## src/rtl/fifo_sync_ctrl.sv

```systemverilog
// fifo_sync_ctrl: first-word-fall-through FIFO controller for an external registered-read dual-port RAM
module fifo_sync_ctrl #(
    parameter int ADDR_BITS       = 8,
    parameter int WORD_LENGTH     = 8,
    parameter int ALMOST_FULL_TH  = 2**ADDR_BITS-1,
    parameter int ALMOST_EMPTY_TH = 1
) (
    input  logic                   i_clk,
    input  logic                   i_rst_n,
    input  logic                   i_wr_valid,
    output logic                   o_wr_ready,
    input  logic [WORD_LENGTH-1:0] i_wr_data,
    output logic                   o_rd_valid,
    input  logic                   i_rd_ready,
    output logic [WORD_LENGTH-1:0] o_rd_data,
    output logic                   o_ram_we,
    output logic [ADDR_BITS-1:0]   o_ram_waddr,
    output logic [WORD_LENGTH-1:0] o_ram_wdata,
    output logic [ADDR_BITS-1:0]   o_ram_raddr,
    input  logic [WORD_LENGTH-1:0] i_ram_rdata,
    output logic [ADDR_BITS:0]     o_count,
    output logic                   o_almost_full,
    output logic                   o_almost_empty
);
    localparam logic [ADDR_BITS:0]   DEPTH   = {1'b1, {ADDR_BITS{1'b0}}};
    localparam logic [ADDR_BITS:0]   AF_TH   = ALMOST_FULL_TH[ADDR_BITS:0];
    localparam logic [ADDR_BITS:0]   AE_TH   = ALMOST_EMPTY_TH[ADDR_BITS:0];
    localparam logic [ADDR_BITS-1:0] PTR_ONE = {{(ADDR_BITS-1){1'b0}}, 1'b1};
    localparam logic [ADDR_BITS:0]   CNT_ONE = {{ADDR_BITS{1'b0}}, 1'b1};

    logic [ADDR_BITS-1:0] wr_ptr, rd_ptr;
    logic [ADDR_BITS:0]   count, count_after_pop;
    logic                 rd_valid_q, push, pop;

    assign o_wr_ready      = i_rst_n & (count != DEPTH);
    assign push            = i_wr_valid & o_wr_ready;
    assign pop             = rd_valid_q & i_rd_ready;
    assign count_after_pop = count - (pop ? CNT_ONE : '0);

    assign o_ram_we       = push;
    assign o_ram_waddr    = wr_ptr;
    assign o_ram_wdata    = i_wr_data;
    // look ahead to the next slot on a pop so back-to-back reads have no bubble
    assign o_ram_raddr    = pop ? rd_ptr + PTR_ONE : rd_ptr;
    assign o_rd_valid     = rd_valid_q;
    assign o_rd_data      = i_ram_rdata;
    assign o_count        = count;
    assign o_almost_full  = count >= AF_TH;
    assign o_almost_empty = count <= AE_TH;

    // pointers advance on each accepted write / consumed read, wrapping modulo depth
    always_ff @(posedge i_clk or negedge i_rst_n) begin
        if (!i_rst_n) begin
            wr_ptr <= '0;
            rd_ptr <= '0;
        end else begin
            if (push) wr_ptr <= wr_ptr + PTR_ONE;
            if (pop)  rd_ptr <= rd_ptr + PTR_ONE;
        end
    end

    // occupancy and read-valid; count only covers entries already written, so the
    // RAM output sampled at this edge is never stale
    always_ff @(posedge i_clk or negedge i_rst_n) begin
        if (!i_rst_n) begin
            count      <= '0;
            rd_valid_q <= 1'b0;
        end else begin
            count      <= count_after_pop + (push ? CNT_ONE : '0);
            rd_valid_q <= count_after_pop != '0;
        end
    end
endmodule

```

## config.mk

```make
export PLATFORM = asap7
export DESIGN_NAME = fifo_sync_ctrl
export DESIGN_NICKNAME = d
export VERILOG_FILES = /design/src/rtl/fifo_sync_ctrl.sv
export SDC_FILE = /design/constraint.sdc
export NUM_CORES = 1
export LEC_CHECK = 0
export BUFFER_PORTS_ARGS = -buffer_cell BUFx4_ASAP7_75t_R
export CORE_ASPECT_RATIO = 1.4
export CORE_MARGIN = 1.2
export CORE_UTILIZATION = 56
export CORNER = BC
export CTS_BUF_LIST = BUFx4_ASAP7_75t_R
export DETAILED_ROUTE_END_ITERATION = 8
export GPL_TIMING_DRIVEN = 0
export PLACE_DENSITY_LB_ADDON = 0.25
export SYNTH_ARGS = -nofsm -noshare
export SYNTH_HDL_FRONTEND = slang
export SYNTH_SLANG_ARGS = --single-unit
```

## constraint.sdc

```tcl
# times in ps, capacitances in fF
create_clock -name i_clk -period 330 [get_ports i_clk]
set_input_delay 33 -clock i_clk [delete_from_list [all_inputs] [get_ports i_clk]]
set_output_delay 33 -clock i_clk [all_outputs]
set_load 10 [all_outputs]
```

* After elaboration in Yosys (flattened, before gate mapping)
Index checks and enable logic that the tools add are counted.
W data, S select, Z words.
** Storage, ports and cells
- Bits in latches :: 0
- RAM bits :: 0
- Input port bits :: 20
- Flip-flop bits (word level) :: 26
- Output and inout port bits :: 46
- Logic and storage cells :: 18
- ROM bits :: 0
- Memories :: 0
** Operators by class
- Bitwise logic cells :: 3
- Multiplexer cells :: 3
- Reduce and logical (&&, ||, !) cells :: 1
- Order comparisons :: 2
- Divide/modulo/power cells :: 0
- Add/subtract/negate cells :: 4
- Shifts and indexed selects :: 0
- Equality and inequality tests :: 1
- Multipliers :: 0
** Operators with widths (count)
- $add A8 B1 Y8 const B :: 2
- $add A9 B1 Y9 :: 1
- $ge A9 B8 Y1 const B :: 1
- $le A9 B1 Y1 const B :: 1
- $ne A9 B9 Y1 const B :: 1
- $reduce_bool A9 Y1 :: 1
- $sub A9 B1 Y9 :: 1
- $mux W8 :: 1
- $and A1 B1 Y1 :: 3
- $mux W1 :: 2

* Depth between registers and ports, before layout
Gate-level depths: netlist (run 1).
- Word-level depth :: 5
- Mapped depth :: 6

* Worst setup path before layout (run 1)
No wires, ideal clock.
- Path kind :: reg2reg
- Start :: reg count[0] (netlist: o_count[0])
- End :: reg count[7] (netlist: o_count[7])
- Slack :: 91.0 ps
- Arrival :: 224.4 ps
- Cell stages (with the launch flop) :: 7
- Path through :: DFFASRHQNx1 -> INVx2 -> AND3x2 -> OR4x2 -> OR5x1 -> NOR2x1 -> XOR2x2
** Between the ends
- Longest elaborated chain between the ends :: 5
** RTL lines
- from (decl) :: RTL line 32 : logic [ADDR_BITS:0] count, count_after_pop;
- from (signal assigned) :: RTL line 69 : count <= count_after_pop + (push ? CNT_ONE : '0);
- parallel branches: the longest is 4 deep, another holds $sub A9 B1 Y9
- $add A9 B1 Y9 * :: RTL line 69
Mark *: on every way between the ends.
A chain may end at the register's enable or synchronous reset.

* Final worst setup path (run 1)
- Start :: reg rd_valid_q (netlist: o_rd_valid)
- End :: out o_ram_raddr[7]
** Between the ends
- Longest elaborated chain between the ends :: 2
** RTL lines
- from (decl) :: RTL line 33 : logic rd_valid_q, push, pop;
- from (signal assigned) :: RTL line 67 : rd_valid_q <= 1'b0;
- from (signal assigned) :: RTL line 70 : rd_valid_q <= count_after_pop != '0;
- $and A1 B1 Y1 :: RTL line 37 : assign pop = rd_valid_q & i_rd_ready;
- $mux W8
- to (decl) :: RTL line 19 : output logic [ADDR_BITS-1:0] o_ram_raddr,
No other way between the ends.

==> results of run 1 <==
-- cells in the mapped netlist, types with 4 or more instances --
cell type	n	area share (%)
AND2x2	7	2.7
AND3x1	4	1.6
BUFx2	16	5.2
DFFASRHQNx1	26	44
INVx1	19	3.7
NOR2x1	5	1.9
OAI21x1	6	3.1
OR3x1	5	1.9
OR4x1	4	1.8
OR5x1	6	3.1
XNOR2x2	16	11
XOR2x2	8	5.7
-- through the flow --
step | setup WS [ps] | cell area (sq um) | cells
final | 28.1 | 30.4 | 282
after global routing | 22.1 | 30.4 | 282
after CTS | 28.7 | 30.4 | 282
after detailed placement | 66.0 | 30.1 | 279
after global placement | 69.5 | 30.1 | 279
after floorplan | 91.0 | 23.5 | 176
-- flip-flops by register name (all words and copies together), names as in the netlist --
signal	count
o_ram_waddr	8
rd_ptr	8
o_count	9
o_rd_valid	1
-- kinds of logic after synthesis --
logic type             Yosys count  share of synthesized area (%)
AND/OR/NAND/NOR                 46                           19.8
other                            1                          0.195
buffers and inverters           38                           9.68
flip-flops                      26                           43.9
XOR/XNOR                        25                           17.9
AO/OA/AOI/OAI                   15                           8.45
-- power groups by stage --
stage,sequential [mW],clock [mW],combinational [mW]
floorplan,0.264,0,0.482
global placement,0.271,0,0.622
detailed placement,0.274,0,0.629
CTS,0.270,0.0553,0.631
global route,0.274,0.0585,0.645
finish,0.271,0.0539,0.628
-- area by class of cell --
type	instances	area share, %
clock buffer	3	1.01
sequential	26	32.4
tie	26	3.74
timing repair buffer	49	16.4
tap	54	5.18
inverter	22	3.31
multi-input combinational	86	34.1
buffer	16	3.84
-- routing by layer --
layer	global-route usage [%]	part of all wire (%)	up-vias
M7	0	0	-
M6	0	0	0
M5	3.19	5.5	0
M4	3.17	11	38
M3	17.3	54	141
M2	14.1	29	863
M1	-	-	613
-- worst max-delay path by stage --
stage                           from              to  cells past startpoint
after floorplan           o_count[0]      o_count[7]                      6
after global placement    i_rd_ready  o_ram_raddr[7]                      8
after detailed placement  i_rd_ready  o_ram_raddr[7]                      8
after CTS                 o_rd_valid  o_ram_raddr[7]                      6
after global routing      o_rd_valid  o_ram_raddr[7]                      6
final                     o_rd_valid  o_ram_raddr[7]                      6
-- worst max-delay path: stages, from the launching register on --
cell and delay (ps):
DFFASRHQNx1 56, OR4x1 40, OR3x1 32, OR3x1 29, OR2x2 20, XOR2x2 25, BUFx4 25
==> out/metrics.cfg, run 1 <==
[run_status]
status = finished, final reports clean

[setup_path]
worstReg2RegStart = o_count[3]
r2r-end = o_count[7]
cp-end-kind = output port
r2r_setup_slack_ps = 84
worstPathArrival_ps = 269
critical_path.max_fanout = 5
cp-start-kind = register
reg2regPathDepth = 6
cp.required_ps = 297
crit_type = reg2out

[hold_path]
hold_path.class = in2async

[cts]
cts_resized = 0
cts_tree = built
cts_setup_buffers = 0
cts_buffer_depth = 2
htree_levels = 1
cts_hold_buf = 0
insertion_delay_ps = 39
clkSinkCount = 26
cts_buffers = 3
path_clk_slew_ps = 18
cts_root_buf = BUFx4

[detailed_routing]
vias = 1655
ant_nets = 0
wl_m2_um = 140
wl_m4_um = 51
wl_m3_um = 257
dr.pass1.iters = 2
wl_per_cell_um = 1.69
drc = 0
drt_iter0_drc = 45
routed_via_density = 5.87
routed_wl_um = 476

[power_and_ir_drop]
p_comb_share_pct = 65.9
netSwitchingPower_uw = 470
pwr-share-seq_pct = 28.4
switching_share_pct = 49.3
power.density_nw_per_um2 = 31300
total_power_uw = 953
p_clk_share_pct = 5.7
ir_drop_v = 0.0116
leakage_nw = 16.9
p_int_uw = 483

[grt]
grt.total_usage_pct = 7.80
grt_max_degree = 29
grt_pass1_wl_um = 774
grt.overflow.total = 0
grt_pass1_vias = 1669

[synth]
yosysWarnings = 1
avgSynthCellArea_sq_um = 0.149
synth.distinct_cells = 30
ys.flop_type = DFFASRHQNx1
synth_area_sq_um = 22.4
synthCells = 151
synth-async-reset-ratio_pct = 100
ys_seq_area_share_pct = 43.9
synth_seq_cells = 26

[final_layout]
mostFrequentLayoutCells = BUFx4 (52), DFFASRHQNx1 (26), TIEHIx1 (26), INVx1 (19)
syn2layout_area_growth_pct = 35.5
register_area_sq_um = 9.86
fin_util_pct = 78.8
nets = 250
final_common_cell = BUFx4
drive_gt1_share_pct = 50.9
fill_cells = 197
multi_input_area_sq_um = 10.4
n_antenna_cell = 0

[timing]
fin_crit_sh_pct = 91.5
hold_viol_final = 0
slew_violations = 0
tns_ps = 0
fmax_mhz = 3310
hold_slack_ps = 0.496
slew_headroom_pct = 83.1
period_minus_slack_ps = 302
finalSetupViolCount = 0
tightest_slew_ps = 54.1
finClkSkew_ps = 1.94
rsz0062_at_grt = false

[place]
dp_hpwl_um = 407
gp_congestion = 0.520
io_buffers = 49

[die]
num_rows = 27
dieHeight_um = 9.89
core_area_sq_um = 38.6
io-pin-count = 66
die_w_um = 7.75
die_area_sq_um = 76.6
initial_core_util_pct = 58.2

[job]
cap_viol_max_count = 0

Note: power is estimated with default switching activity, not from simulation.
==> inputs of run 2 (changes only) <==
--- a/config.mk
+++ b/config.mk
@@ -7,8 +7,8 @@
 export LEC_CHECK = 0
 export BUFFER_PORTS_ARGS = -buffer_cell BUFx4_ASAP7_75t_R
 export CORE_ASPECT_RATIO = 1.4
-export CORE_MARGIN = 1.2
-export CORE_UTILIZATION = 56
+export CORE_MARGIN = 2
+export CORE_UTILIZATION = 48
 export CORNER = BC
 export CTS_BUF_LIST = BUFx4_ASAP7_75t_R
 export DETAILED_ROUTE_END_ITERATION = 8
==> out/metrics.cfg, run 2 (synthesized netlist as in run 1, its figures left out) <==
[run_status]
status = finished, final reports clean

[cts]
cts_resized = 0
cts_buffer_depth = 2
clkSinkCount = 26
cts_tree = built
insertion_delay_ps = 40
path_clk_slew_ps = 20
cts_root_buf = BUFx4
htree_levels = 1
cts_buffers = 3

[place]
io_buffers = 49
dp_cells = 283
dp_hpwl_um = 429
gp_congestion = 0.535

[detailed_routing]
dr.pass1.iters = 3
drt_iter0_drc = 16
drc = 0
vias = 1677
routed_wl_um = 507
wl_per_cell_um = 1.76
routed_via_density = 5.82
ant_nets = 0

[die]
core_area_sq_um = 44.8
num_rows = 29
io-pin-count = 66
die_w_um = 9.78
dieHeight_um = 12.1
initial_core_util_pct = 50.1
die_area_sq_um = 118

[final_layout]
final_common_cell = BUFx4
mostFrequentLayoutCells = BUFx4 (52), DFFASRHQNx1 (26), TIEHIx1 (26), INVx1 (19), BUFx2 (17)
largest_register_ffs = 9
n_antenna_cell = 0
final-instance-count-excl-fill = 288
fin_util_pct = 68.4
nets = 251
drive_gt1_share_pct = 51.3
syn2layout_area_growth_pct = 36.6

[setup_path]
cp.required_ps = 297
endpoint = o_ram_raddr[7]
critical_path.max_fanout = 5
worstSetupStartpoint = o_rd_valid
r2r-end = o_count[7]
r2r_setup_slack_ps = 84
cp-end-kind = output port
crit_type = reg2out
reg2regPathDepth = 6
cp-start-kind = register
worstPathArrival_ps = 266
worstReg2RegStart = o_count[3]

[timing]
period_minus_slack_ps = 299
tns_ps = 0
tightest_slew_ps = 57.0
finalSetupViolCount = 0
hold_slack_ps = 9.86
fmax_mhz = 3350
fin_crit_sh_pct = 90.5
rsz0062_at_grt = false
hold_viol_final = 0
slew_violations = 0
slew_headroom_pct = 82.2
finClkSkew_ps = 2.12

[hold_path]
hold_path.class = in2async

[power_and_ir_drop]
leakage_nw = 16.9
switching_share_pct = 49.3
p_clk_share_pct = 6.1
p_comb_share_pct = 65.6
power.density_nw_per_um2 = 31100
netSwitchingPower_uw = 471
pwr-share-seq_pct = 28.3
p_int_uw = 484
ir_drop_v = 0.0151

[grt]
grt.overflow.total = 0
grt_pass1_vias = 1588
grt.total_usage_pct = 5.15
grt_pass1_wl_um = 808
grt_max_degree = 29

[job]
cap_viol_max_count = 0

[run 2: cell types whose count changed in the layout (fill, tap and decap cells not counted)]
| cell | previous run | this run |
|---|---|---|
| INVx2 | 3 | 4 |
| BUFx2 | 16 | 17 |
[run 2: power by group through the flow]
| stage | Clock, mW | Sequential (mW) | Combinational [mW] |
|---|---|---|---|
| 4_1_cts | 0.0596 | 0.269 | 0.632 |
| 3_5_place_dp | 0 | 0.273 | 0.630 |
| 6_report | 0.0586 | 0.270 | 0.626 |
| 5_1_grt | 0.0631 | 0.275 | 0.645 |
| 2_1_floorplan | 0 | 0.264 | 0.482 |
| 3_3_place_gp | 0 | 0.272 | 0.627 |
[run 2: critical path: stages (launching register included)]
cell	delay (ps)
DFFASRHQNx1	56
OR4x1	39
OR3x1	32
OR3x1	28
OR2x2	19
XOR2x2	25
BUFx4	25
[run 2: worst min path at each step]
stage / startpoint / end / slack [ps]
6_report: i_rst_n / o_ram_waddr[6] / 10
2_1_floorplan: i_rst_n / o_count[0] / 16
5_1_grt: i_rst_n / o_ram_waddr[6] / 9
4_1_cts: i_rst_n / o_ram_waddr[6] / 11
3_5_place_dp: o_ram_waddr[7] / o_ram_waddr[7] / 42
3_3_place_gp: o_ram_waddr[7] / o_ram_waddr[7] / 42
[run 2: layout make-up]
class / count / area [sq um]
clock buffers: 3 / 0.306
repair buffers: 50 / 5.07
clock inverters: 1 / 0.0583
plain buffers: 16 / 1.17
flip-flops and latches: 26 / 9.86
well taps: 58 / 1.69
multi-input cells: 86 / 10.4
tie cells: 26 / 1.14
fillers: 258 / 14.2
inverters: 22 / 1.01
[run 2: per-layer routing]
layer	vias to the layer above	GRT usage, %	routed length [um]
M6	0	0	0
M2	875	9.58	160
M5	0	2.41	41
M7	-	0	0
M4	46	2.35	54
M1	616	-	-
M3	140	10.8	251
[run 2: stage by stage]
| stage | total power [mW] | instance area, sq um | worst slack, ps |
|---|---|---|---|
| 2_1_floorplan | 0.747 | 23.5 | 91.0 |
| 3_3_place_gp | 0.899 | 30.2 | 68.2 |
| 3_5_place_dp | 0.903 | 30.2 | 67.3 |
| 4_1_cts | 0.961 | 30.7 | 31.1 |
| 5_1_grt | 0.984 | 30.7 | 23.1 |
| 6_report | 0.955 | 30.7 | 31.3 |
[run 2: repair_timing]
item | in CTS | in global routing
hold buffers | 1 | 0
setup buffers | 0 | 0
endpoints found under the hold margin | 1 | 0
